## src/rtl/ahb_slave_mem.sv

```systemverilog
// rtl/ahb_slave_mem.sv - AHB slave with word-addressed register-file memory, wait states and ERROR response
// Optional feature macro: AHB_SLV_BYTE_LANE_EN (legal byte/halfword transfers with lane-masked writes)
module ahb_slave_mem #(
  parameter int ADDR_W      = 4,
  parameter int WAIT_STATES = 1
) (
  input  logic        hclk,
  input  logic        hresetn,
  input  logic        hsel,
  input  logic [31:0] haddr,
  input  logic [1:0]  htrans,
  input  logic        hwrite,
  input  logic [2:0]  hsize,
  input  logic [31:0] hwdata,
  input  logic        hready,
  output logic        hreadyout,
  output logic [1:0]  hresp,
  output logic [31:0] hrdata
);

  localparam int         DEPTH     = 1 << ADDR_W;
  localparam logic [2:0] WAIT_LOAD = (WAIT_STATES > 0) ? 3'(WAIT_STATES - 1) : 3'd0;

  typedef enum logic [2:0] {
    ST_IDLE,
    ST_WAIT,
    ST_DATA,
    ST_ERR1,
    ST_ERR2
  } state_t;

  state_t            state;
  state_t            state_next;
  logic [2:0]        wait_cnt;
  logic [ADDR_W-1:0] cap_idx;
  logic              cap_write;
  logic [31:0]       mem [DEPTH];
  logic              can_accept;
  logic              accept;
  logic              addr_err;
  logic              do_write;

  // New address phases are only taken when the previous data phase is completing
  assign can_accept = (state == ST_IDLE) || (state == ST_DATA) || (state == ST_ERR2);
  assign accept     = can_accept & hsel & hready & htrans[1];
  assign do_write   = (state == ST_DATA) && cap_write;

  // Classify the address phase on the bus as legal or ERROR
  always_comb begin
    addr_err = 1'b0;
    if (haddr[31:ADDR_W+2] != '0)                  addr_err = 1'b1;
    if (hsize > 3'b010)                            addr_err = 1'b1;
    if (hsize == 3'b010 && haddr[1:0] != 2'b00)    addr_err = 1'b1;
    if (hsize == 3'b001 && haddr[0])               addr_err = 1'b1;
`ifndef AHB_SLV_BYTE_LANE_EN
    if (hsize != 3'b010)                           addr_err = 1'b1;
`endif
  end

  // Next-state and response outputs; an accept overrides the default return to idle
  always_comb begin
    state_next = ST_IDLE;
    hreadyout  = 1'b1;
    hresp      = 2'b00;
    case (state)
      ST_WAIT: begin
        hreadyout  = 1'b0;
        state_next = (wait_cnt == 3'd0) ? ST_DATA : ST_WAIT;
      end
      ST_ERR1: begin
        hreadyout  = 1'b0;
        hresp      = 2'b01;
        state_next = ST_ERR2;
      end
      ST_ERR2: hresp = 2'b01;
      default: ;
    endcase
    if (accept) begin
      if (addr_err)             state_next = ST_ERR1;
      else if (WAIT_STATES > 0) state_next = ST_WAIT;
      else                      state_next = ST_DATA;
    end
  end

  // State register, wait counter and captured address/control
  always_ff @(posedge hclk or negedge hresetn) begin
    if (!hresetn) begin
      state     <= ST_IDLE;
      wait_cnt  <= 3'd0;
      cap_idx   <= '0;
      cap_write <= 1'b0;
    end else begin
      state <= state_next;
      if (accept) begin
        wait_cnt  <= WAIT_LOAD;
        cap_idx   <= haddr[ADDR_W+1:2];
        cap_write <= hwrite;
      end else if (state == ST_WAIT && wait_cnt != 3'd0) begin
        wait_cnt <= wait_cnt - 3'd1;
      end
    end
  end

`ifdef AHB_SLV_BYTE_LANE_EN
  logic [2:0] cap_size;
  logic [1:0] cap_off;
  logic [3:0] lane_mask;

  // Remember transfer size and byte offset for the lane mask
  always_ff @(posedge hclk or negedge hresetn) begin
    if (!hresetn) begin
      cap_size <= 3'b000;
      cap_off  <= 2'b00;
    end else if (accept) begin
      cap_size <= hsize;
      cap_off  <= haddr[1:0];
    end
  end

  // Byte lanes touched by the captured write
  always_comb begin
    lane_mask = 4'b1111;
    case (cap_size)
      3'b000:  lane_mask = 4'b0001 << cap_off;
      3'b001:  lane_mask = cap_off[1] ? 4'b1100 : 4'b0011;
      default: lane_mask = 4'b1111;
    endcase
  end

  // Commit write data into the addressed lanes at the end of the data phase
  always_ff @(posedge hclk or negedge hresetn) begin
    if (!hresetn) begin
      for (int i = 0; i < DEPTH; i++) mem[i] <= '0;
    end else if (do_write) begin
      for (int b = 0; b < 4; b++) begin
        if (lane_mask[b]) mem[cap_idx][8*b +: 8] <= hwdata[8*b +: 8];
      end
    end
  end
`else
  // Commit the full write word at the end of the data phase
  always_ff @(posedge hclk or negedge hresetn) begin
    if (!hresetn) begin
      for (int i = 0; i < DEPTH; i++) mem[i] <= '0;
    end else if (do_write) begin
      mem[cap_idx] <= hwdata;
    end
  end
`endif

  assign hrdata = (state == ST_DATA && !cap_write) ? mem[cap_idx] : 32'h0;

endmodule

```

## config.mk

```make
export PLATFORM = asap7
export DESIGN_NAME = ahb_slave_mem
export DESIGN_NICKNAME = d
export VERILOG_FILES = /design/src/rtl/ahb_slave_mem.sv
export SDC_FILE = /design/constraint.sdc
export NUM_CORES = 1
export LEC_CHECK = 0
export BUFFER_PORTS_ARGS = -buffer_cell BUFx2_ASAP7_75t_R
export CAP_MARGIN = 10
export CORE_MARGIN = 1
export CORE_UTILIZATION = 30
export CORNER = BC
export DETAILED_ROUTE_END_ITERATION = 10
export HOLD_SLACK_MARGIN = 10.0
export PLACE_DENSITY_LB_ADDON = 0.25
export SYNTH_ARGS = -nofsm -noshare
export SYNTH_HDL_FRONTEND = slang
export SYNTH_SLANG_ARGS = --single-unit
```

## constraint.sdc

```tcl
# times in ps, capacitances in fF
create_clock -name hclk -period 310 [get_ports hclk]
set_input_delay 62 -clock hclk [delete_from_list [all_inputs] [get_ports hclk]]
set_output_delay 62 -clock hclk [all_outputs]
set_load 0.5 [all_outputs]
```

* Word-level counts from Yosys, hierarchy flattened
Cells that the tools add are included.
** Cells by class
- Equality and inequality tests :: 7
- Reduce and logical (&&, ||, !) cells :: 17
- Bitwise logic cells :: 4
- Add/sub/neg operators :: 1
- Order comparisons :: 3
- Multiplexer cells :: 20
** Operators by type and width (count)
- 512-bit bitwise mux :: 1
- 32-bit binary-select mux with 4-bit select :: 1
- 32-bit demux with 4-bit select :: 1
- 32-bit 2-to-1 mux :: 4
- 26-bit nonzero test :: 1
- 3-bit by 2-bit equality test with 1-bit output, second input constant :: 3
- 3-bit 2-to-1 mux :: 3
- 1-bit 2-to-1 mux :: 7
- 3-bit by 1-bit equality test with 1-bit output, second input constant :: 2
- 1-bit logical AND :: 6
- 3-bit zero test :: 2
- 3-bit case mux with 2 select lines :: 1
- 5-bit greater-or-equal comparator, second input constant :: 1
- 5-bit by 1-bit < comparator with 1-bit output, second input constant :: 1
- 4-bit NOT with 5-bit output :: 1
- 2-bit 2-to-1 mux :: 2
- 2-bit nonzero test :: 2
- 2-bit OR reduction :: 2
- 1-bit bitwise AND :: 3
- 3-bit equality test, second input constant :: 1
- 3-bit by 2-bit > comparator with 1-bit output, second input constant :: 1
- 3-bit by 2-bit inequality test with 1-bit output, second input constant :: 1
- 3-bit nonzero test :: 1
- 3-bit by 1-bit subtractor with 3-bit output, second input constant :: 1
- 2 further kinds :: 3
** Word-level totals
- Register bits :: 523
- Logic and storage cells :: 72
- Output and inout port bits :: 35
- Input port bits :: 74

* Longest topological paths before layout
Gate-level depths: netlist (run 1).
- Word-level depth :: 8
- Gate-level depth with buffers :: 9
- Gate-level depth less buffers :: 5

* Worst setup path after synthesis (run 1)
Ideal clock, no wire load.
- Path kind :: register to output
- Start :: reg cap_idx[1]
- End :: out hrdata[0]
- Arrival time :: 190.6 ps
- Data required time :: 248.0 ps
- Slack :: 57.4 ps
- Path buffers :: 4
- Stages on the path, launching flop included :: 8
- Path through :: DFFASRHQNx1 -> BUFx3 -> BUFx4f -> BUFx2 -> BUFx2 -> AO21x1 -> AO21x1 -> AO222x2
** Between the ends
- Longest elaborated chain between the ends :: 5
** Ends and longest elaborated chain
- start: declaration :: line 35 : logic [ADDR_W-1:0] cap_idx;
- start signal: assignment :: line 96 : cap_idx <= haddr[ADDR_W+1:2];
- 4-bit NOT with 5-bit output (not written as such) :: line 151 : assign hrdata = (state == ST_DATA && !cap_write) ? mem[cap_idx] : 32'h0;
- 32-bit binary-select mux with 4-bit select :: line 151
- 32-bit 2-to-1 mux (not written as such) (2 in series) :: line 151
- 32-bit 2-to-1 mux :: line 151
- end: declaration :: line 18 : output logic [31:0] hrdata
No other way between the ends. The select of a mux whose other input is x is not followed.

* Worst setup path in the final report (run 1)
- Start :: reg cap_idx[0]
- End :: out hrdata[28]
Same word-level chain as after synthesis.

==> results of run 1 <==
critical path, cell delays in order (launching register included):
cell	delay [ps]
DFFASRHQNx1	43
BUFx6f	17
INVx2	9
BUFx4f	22
OA211x2	51
AO21x1	18
AO222x2	34
BUFx3	14
power by group:
part	total, mW	leakage [nW]	internal (mW)	switching [mW]
Combinational	3.64	171	2.06	1.58
Clock	1.92	11.2	1.01	0.908
Sequential	3.68	54.0	3.04	0.637
repair_timing:
| action | 4_1_cts | 5_1_grt |
|---|---|---|
| hold buffers | 26 | 0 |
| setup buffers | 12 | 19 |
| pin swaps | 23 | 45 |
| endpoints found under the setup margin | 32 | 50 |
| gates resized for setup | 87 | 67 |
| gates cloned | 6 | 14 |
| endpoints found under the hold margin | 148 | 0 |
cell type report:
cell class                      instances  area [um2]
Timing Repair Buffer                  311        35.4
Clock inverter                          5       0.612
Clock buffer                           44        11.2
Tap cell                              336        9.80
Fill cell                            6237         859
Multi-Input combinational cell       1730         166
Inverter                              269        11.8
Sequential cell                       523         198
Tie cell                              524        22.9
cells by family after synthesis:
group                  Yosys count  share of synthesized area, %
DFF                            523                          49.8
buffers and inverters          513                          8.77
and+or+nand+nor                854                          19.0
other                            2                        0.0220
AOI/OAI and AO/OA              876                          22.3
layer usage:
metal	share of wire, %	vias up	routed length, um	GRT usage (%)
M3	49	1209	4850	15.6
M6	0	0	0	0
M4	6.8	127	672	1.32
M7	0	-	0	0
M2	42	15900	4130	19.2
M1	-	9814	-	-
M5	2.0	0	198	1.10
Yosys cell counts (all sizes together):
library cell	number	area (um2)
AND2	11	0.962
AND3	10	0.875
AND4	6	0.612
AND5	1	0.292
AO21	396	34.6
AO222	32	5.60
AO32	1	0.117
AOI21	1	0.117
AOI211	1	0.175
BUF	244	23.1
DFFASRHQN	523	198
INV	269	11.8
NAND2	447	39.1
NOR2	328	28.7
OA21	253	25.8
OA211	192	22.4
OR2	1	0.0875
OR3	2	0.175
OR4	44	4.49
OR5	4	0.467
TIEHI	1	0.0437
TIELO	1	0.0437
worst min-delay path by stage:
stage,startpoint,to,cells past startpoint
floorplan,wait_cnt[2],wait_cnt[2],1
global placement,wait_cnt[2],wait_cnt[2],1
detailed placement,wait_cnt[2],wait_cnt[2],1
CTS,hwdata[24],mem[504],2
global route,hwdata[24],mem[56],2
finish,hwdata[2],mem[162],2
sequential cells by signal, summed over array words and instances, names as in the netlist:
register and flops:
cap_idx 4, wait_cnt 3, state 3, cap_write 1, mem 512
per-stage QoR:
stage / setup WS, ps / hold WS, ps / instance area (um2) / TNS [ps]
2_1_floorplan: 57.4 / 44.5 / 421 / 0
5_1_grt: -71.1 / 11.3 / 456 / -2082
3_5_place_dp: 13.0 / 47.0 / 430 / 0
6_report: -63.7 / 16.4 / 456 / -1793
3_3_place_gp: 14.1 / 46.8 / 430 / 0
4_1_cts: -61.8 / 10.1 / 449 / -1805
==> impl_metrics.ini, run 1 <==
[clock_tree]
htreeDepth = 1
cts_max_path_buffers = 3
worstSkewPairLatency_ps = 78
cts_tree = done
cts_made_buffers = 28
clock-root-buffer = BUFx8
clkSinkCount = 523
clk_pin_slew_worst_paths_ps = 14

[sta]
max_freq_mhz = 2680
slew_headroom_pct = 28.8
hold_viol = 0
drv_slew = 0
worst_slack_ps = -63.7
tightest_slew_ps = 228
post-route-min-period_ps = 374
rsz0062_at_grt = true
setup_violations = 32
clock_skew_ps = 7.62
fin_crit_sh_pct = 121

[setup_path]
rr_endpoint = mem[30]
criticalPathCategory = register to output pin
cp_max_fo = 40
cp.required_ps = 248
crit_end = hrdata[28]
crit_start = cap_idx[0]
reg2reg_depth = 8
rr_startpoint = cap_idx[1]
r2r_slack_ps = 6
critical_path.startpoint_type = register
cp.arrival_ps = 312
cp-end-kind = output pin

[die]
die-area_mm2 = 0.00148
num_io_pins = 109
die_y_um = 38.4
core_area_mm2 = 0.00131
fp.dieW_um = 38.4
num_rows = 134
start_util_pct = 30.3

[placement]
place.gp.congestion = 0.543
dp_cells = 3617
dp_hpwl_um = 6090
port_buffers = 106

[power_and_ir_drop]
finalPower_mw = 9.23
cellPowerDensity_mw_per_mm2 = 20200
vdd_ir_drop_max_mv = 7.19
power.leakage_nw = 236

[logic_synthesis]
synthCells = 2768
ys_warn_count = 1
synth-seq-cells = 523
synth_area_per_cell_um2 = 0.144
synth-seq-area-share_pct = 49.8
syn_area_um2 = 398
synth_cell_type_count = 28

[routing]
postRouteAntennaNets = 0
num_vias = 27100
drc = 0
vias_per_cell = 7.24
wl_per_cell_um = 2.63
drt_iter0_drc = 662
first_pass_iters = 4
wirelength_um = 9840

[global_routing]
grt_pass1_vias = 23200
grt_first_pass_wirelength_um = 14100
grt_overflow = 0
grt_max_degree = 79
gr-usage-all-layers_pct = 7.62

[layout]
syn_to_final_growth_pct = 14.6
antenna_cells = 0
fin_cells = 3742
final_nets = 3461
fin_util_pct = 34.7
drive_above_1_share_pct = 26.0
layout_common_cells = DFFASRHQNx1, TIEHIx1, NAND2x1

[outcome]
status = finished with violations
violations = setup timing

[worst_hold_path]
min_path_type = input port to register

[job]
drv_cap = 0
(Power assumes the default switching activity.)
==> run 2, diff against run 1 <==
--- a/config.mk
+++ b/config.mk
@@ -13,6 +13,7 @@
 export DETAILED_ROUTE_END_ITERATION = 10
 export HOLD_SLACK_MARGIN = 10.0
 export PLACE_DENSITY_LB_ADDON = 0.25
+export REMOVE_ABC_BUFFERS = 1
 export SYNTH_ARGS = -nofsm -noshare
 export SYNTH_HDL_FRONTEND = slang
 export SYNTH_SLANG_ARGS = --single-unit
==> run 2 against run 1 <==
  * The flow still finishes with violations (setup timing)
  * Global-route usage down 0.087 points
  * First-iteration DRC count shrank 4.5%
  * Cell count rose by 0.35%
  * Worst hold slack improved by 0.39 ps
  * Sequential power hardly changed
  * Design area is 0.22% higher
  * Critical path type unchanged
  * Core utilization up 0.078 points
  * Largest cell class unchanged
==> impl_metrics.ini, run 2 (synthesized netlist as in run 1, its figures left out) <==
[layout]
final_nets = 3470
largest_register_ffs = 512
syn_to_final_growth_pct = 14.9
nFillCells = 6323
final_cell_area_um2 = 457
drive_above_1_share_pct = 26.1
antenna_cells = 0
top_register = mem
reg_top3 = mem x512, cap_idx x4
layout_common_cells = DFFASRHQNx1, TIEHIx1, NAND2x1

[die]
num_rows = 134
fp.dieW_um = 38.4
core_area_mm2 = 0.00131
num_io_pins = 109
start_util_pct = 30.3
die_y_um = 38.4
die-area_mm2 = 0.00148

[worst_hold_path]
min_path_type = input port to register
hold_end = mem[65]
min_from = hwdata[1]
min_path_cells = 2

[placement]
place.gp.congestion = 0.546
port_buffers = 106
dp_hpwl_um = 5650
dpl_cell_area_um2 = 430

[global_routing]
grt_overflow = 0
grt_pass1_vias = 23500
grt_first_pass_wirelength_um = 14100
gr-usage-all-layers_pct = 7.53
grt_max_degree = 69

[setup_path]
crit_chain = BUFx5, BUFx12f, NAND2x1, OA211x2, OR4x1, AO222x2, BUFx2
critical_path.startpoint_type = register
cp_num_buf_inv = 3
cp-end-kind = output pin
cp.arrival_ps = 308
reg2reg_depth = 7
crit_slowest_cell = DFFASRHQNx1
criticalPathCategory = register to output pin
slowest_delay_ps = 47
cp_max_fo = 25
cpLargestDelayFamily = buffers and inverters
r2r_slack_ps = 3
cp.required_ps = 248
rr_startpoint = cap_idx[1]
cp.depth = 7
rr_endpoint = mem[399]

[routing]
first_pass_iters = 4
wl_per_cell_um = 2.55
drt_iter0_drc = 632
num_vias = 27200
drc = 0
postRouteAntennaNets = 0
vias_per_cell = 7.25
wirelength_um = 9560

[clock_tree]
clk_pin_slew_worst_paths_ps = 16
htreeDepth = 1
clock-root-buffer = BUFx8
worstSkewPairLatency_ps = 84
cts_tree = done
cts_made_buffers = 29
cts_max_path_buffers = 3
clkSinkCount = 523

[sta]
setup-tns-final_ps = -1780
drv_slew = 0
hold_viol = 0
max_freq_mhz = 2700
hold_ws_ps = 16.8
rsz0062_at_grt = true
tightest_slew_ps = 146
clock_skew_ps = 12.4
post-route-min-period_ps = 370
slew_headroom_pct = 54.3
fin_crit_sh_pct = 119
setup_violations = 32
worst_slack_ps = -60.4

[outcome]
violations = setup timing
status = finished with violations

[job]
drv_cap = 0

[power_and_ir_drop]
finalPower_mw = 9.26
vdd_ir_drop_max_mv = 6.20
power.leakage_nw = 236
cellPowerDensity_mw_per_mm2 = 20300
run 2: cell count changes in the layout (fill, tap and decap cells not counted), sizes merged:
cell	previous run	this run
INV	273	283
BUF	355	357
CKINVDC	1	2
run 2: cell type report:
cell class / count / area (um2) / area share (%)
clock buffers: 38 / 10.3 / 2.26
clock inverters: 16 / 2.06 / 0.450
inverters: 269 / 11.8 / 2.59
multi-input cells: 1730 / 166 / 36.2
flip-flops and latches: 523 / 198 / 43.4
well taps: 336 / 9.80 / 2.14
tie cells: 524 / 22.9 / 5.02
repair buffers: 319 / 36.3 / 7.93
run 2: where the power goes:
part	switching, mW	internal [mW]
Sequential	0.631	3.04
Clock	0.984	0.986
Combinational	1.57	2.05
Total	3.18	6.07
run 2: per-stage QoR:
step                      instances  setup WS [ps]  utilization [%]
final                          3755          -60.4             34.8
after global routing           3755          -72.5             34.8
after CTS                      3747          -66.1             34.6
after detailed placement       3606           15.1             32.7
after global placement         3606           15.5             32.7
after floorplan                3046          -1209                -
run 2: metal layers:
metal,vias up,global-route usage (%),routed length [um]
M1,9836,-,-
M2,16000,20.2,4270
M3,1257,14.6,4470
M4,99,1.22,704
M5,0,0.795,117
M6,0,0,0
M7,-,0,0
run 2: what timing repair did:
item / in CTS / in global routing
setup buffers: 23 / 5
setup endpoints to repair: 32 / 42
cloned: 20 / 4
hold buffers: 44 / 0
hold endpoints to repair: 319 / 0
pin swaps: 18 / 19
resized for setup: 74 / 23
run 2: worst max path at each step:
stage | from | endpoint | slack, ps
global route | cap_idx[1] | hrdata[21] | -72
global placement | cap_idx[0] | hrdata[8] | 16
finish | cap_idx[1] | hrdata[17] | -60
CTS | cap_idx[1] | hrdata[6] | -66
floorplan | cap_idx[1] | mem[0] | -1209
detailed placement | cap_idx[0] | hrdata[8] | 15
==> run 3, diff against run 2 <==
--- a/config.mk
+++ b/config.mk
@@ -7,9 +7,11 @@
 export LEC_CHECK = 0
 export BUFFER_PORTS_ARGS = -buffer_cell BUFx2_ASAP7_75t_R
 export CAP_MARGIN = 10
-export CORE_MARGIN = 1
+export CORE_ASPECT_RATIO = 0.8
+export CORE_MARGIN = 2.5
 export CORE_UTILIZATION = 30
 export CORNER = BC
+export CTS_CLUSTER_DIAMETER = 30
 export DETAILED_ROUTE_END_ITERATION = 10
 export HOLD_SLACK_MARGIN = 10.0
 export PLACE_DENSITY_LB_ADDON = 0.25
==> run 3 against run 2 <==
  * The flow still finishes with violations (setup timing)
  * Combinational power barely moved
  * Setup slack improved by 0.78 ps
  * Die area up 16%
  * Cell count down 1.0%
  * Via count down 0.12%
  * Sequential share of layout area grew 0.13 points
  * Wire length grew 1.4%
  * Non-clock buffer count increased by 1
  * Register-to-register slack improved by 5 ps
  * Clock skew is 3.5 ps lower
  * Maximum frequency increased by 0.21%
  * Critical path type unchanged
  * Critical endpoint is now hrdata[3]
  * Highest routed layer is now M6
==> impl_metrics.ini, run 3 (synthesized netlist as in run 1, its figures left out) <==
[clock_tree]
cts_made_buffers = 28
cts_tree = done
clock-root-buffer = BUFx8
cts_max_path_buffers = 3
clk_pin_slew_worst_paths_ps = 15
htreeDepth = 1
clkSinkCount = 523
worstSkewPairLatency_ps = 79

[layout]
fin_util_pct = 34.9
final_cell_area_um2 = 456
drive_above_1_share_pct = 26.2
nFillCells = 6229
reg_top3 = mem x512, cap_idx x4
antenna_cells = 0
syn_to_final_growth_pct = 14.5
top_register = mem
largest_register_ffs = 512
layout_common_cells = DFFASRHQNx1, TIEHIx1, NAND2x1
final_nets = 3470

[setup_path]
cp.required_ps = 248
crit_start = cap_idx[1]
crit_slowest_cell = DFFASRHQNx1
slowest_delay_ps = 54
crit_chain = BUFx10, BUFx3, BUFx24, NAND2x1, OA211x2, OR4x1, AO222x2, BUFx3
cp_max_fo = 7
cpLargestDelayFamily = buffers and inverters
criticalPathCategory = register to output pin
rr_startpoint = cap_idx[1]
cp_num_buf_inv = 4
path_common_cell = BUFx3
cp-end-kind = output pin
cp.arrival_ps = 308
critical_path.startpoint_type = register

[placement]
place.gp.congestion = 0.535
place_ws_ps = 4.57
dp_hpwl_um = 5990
port_buffers = 106
dpl_cell_area_um2 = 430

[die]
die-area_mm2 = 0.00172
num_rows = 119
start_util_pct = 30.5
die_y_um = 37.6
num_io_pins = 109
core_area_mm2 = 0.00131
fp.dieW_um = 45.7

[sta]
setup_violations = 32
slew_headroom_pct = 51.4
post-route-min-period_ps = 370
tightest_slew_ps = 156
fin_crit_sh_pct = 119
rsz0062_at_grt = true
max_freq_mhz = 2710
worst_slack_ps = -59.6
drv_slew = 0
hold_viol = 0
clock_skew_ps = 8.87

[power_and_ir_drop]
combinationalPowerShare_pct = 39.2
vdd_ir_drop_max_mv = 5.71
power.leakage_nw = 236
pwr-share-clk_pct = 21.1
seqPwrFrac_pct = 39.8
switchingPower_mw = 3.13
netSwitchingFraction_pct = 33.9
p_int_mw = 6.10
cellPowerDensity_mw_per_mm2 = 20300

[global_routing]
grt_pass1_vias = 22800
grt_overflow = 0
gr-usage-all-layers_pct = 6.36
grt_first_pass_wirelength_um = 13900
grt_max_degree = 74

[worst_hold_path]
min_from = hwdata[2]
min_path_type = input port to register

[outcome]
status = finished with violations
violations = setup timing

[routing]
postRouteAntennaNets = 0
vias_per_cell = 7.32
first_pass_iters = 4
wirelength_um = 9700
drc = 0
num_vias = 27200
drt_iter0_drc = 555
wl_per_cell_um = 2.61

[job]
drv_cap = 0
run 3: cell types whose count changed in the layout (fill, tap and decap cells not counted), sizes merged:
cell / previous run / this run
CKINVDC: 2 / 0
INV: 283 / 280
BUF: 357 / 361
run 3: cell type report:
type | instances | area, um2 | share of cell area, %
Clock buffer | 41 | 10.9 | 2.39
Clock inverter | 11 | 0.904 | 0.198
Inverter | 269 | 11.8 | 2.60
Multi-Input combinational cell | 1730 | 166 | 36.4
Sequential cell | 523 | 198 | 43.5
Tap cell | 298 | 8.69 | 1.91
Tie cell | 524 | 22.9 | 5.03
Timing Repair Buffer | 320 | 36.3 | 7.97
run 3: stage by stage:
stage          hold WS, ps  cells  TNS, ps  power, mW
2_1_floorplan         44.5   3046  -650208       6.34
3_3_place_gp          46.4   3577        0       6.96
3_5_place_dp          47.1   3577        0       6.97
4_1_cts               10.3   3675    -1673       9.03
5_1_grt               11.6   3716    -2120       9.57
6_report              15.4   3716    -1739       9.23
run 3: worst register-to-register path, stage by stage, from the launching register on:
cell and delay (ps):
DFFASRHQNx1 54, BUFx6f 23, BUFx3 20, OR5x1 51, OR4x2 58, BUFx3 37
NAND2x1 24, OA21x2 17
run 3: power groups by stage:
stage / logic (mW) / clock network (mW) / registers, mW
global route: 3.80 / 2.05 / 3.72
CTS: 3.38 / 1.98 / 3.67
detailed placement: 3.25 / 0 / 3.72
global placement: 3.23 / 0 / 3.72
finish: 3.61 / 1.95 / 3.67
floorplan: 2.73 / 0 / 3.61
run 3: per-layer routing:
metal  global-route usage [%]  wire (um)  vias up
M1                          -          -     9835
M2                       17.2       4380    15900
M3                       11.5       4250     1301
M4                       1.73        912      111
M5                      0.623        139        6
M6                     0.0663         18        0
M7                          0          0        -
run 3: worst paths after layout:
path	slack, ps	to	cells past startpoint
min in group asynchronous	20	mem[387]	3
max	-60	hrdata[3]	8
max reg2reg	9	mem[164]	7
min	15	mem[354]	2
min reg2reg	46	wait_cnt[2]	1
max in group asynchronous	188	mem[416]	4
run 3: timing repair:
| action | in CTS | in global routing |
|---|---|---|
| cloned | 3 | 20 |
| resized for setup | 68 | 66 |
| endpoints found under the setup margin | 32 | 32 |
| endpoints found under the hold margin | 207 | 0 |
| pin swaps | 32 | 44 |
| setup buffers | 13 | 23 |
| hold buffers | 30 | 0 |
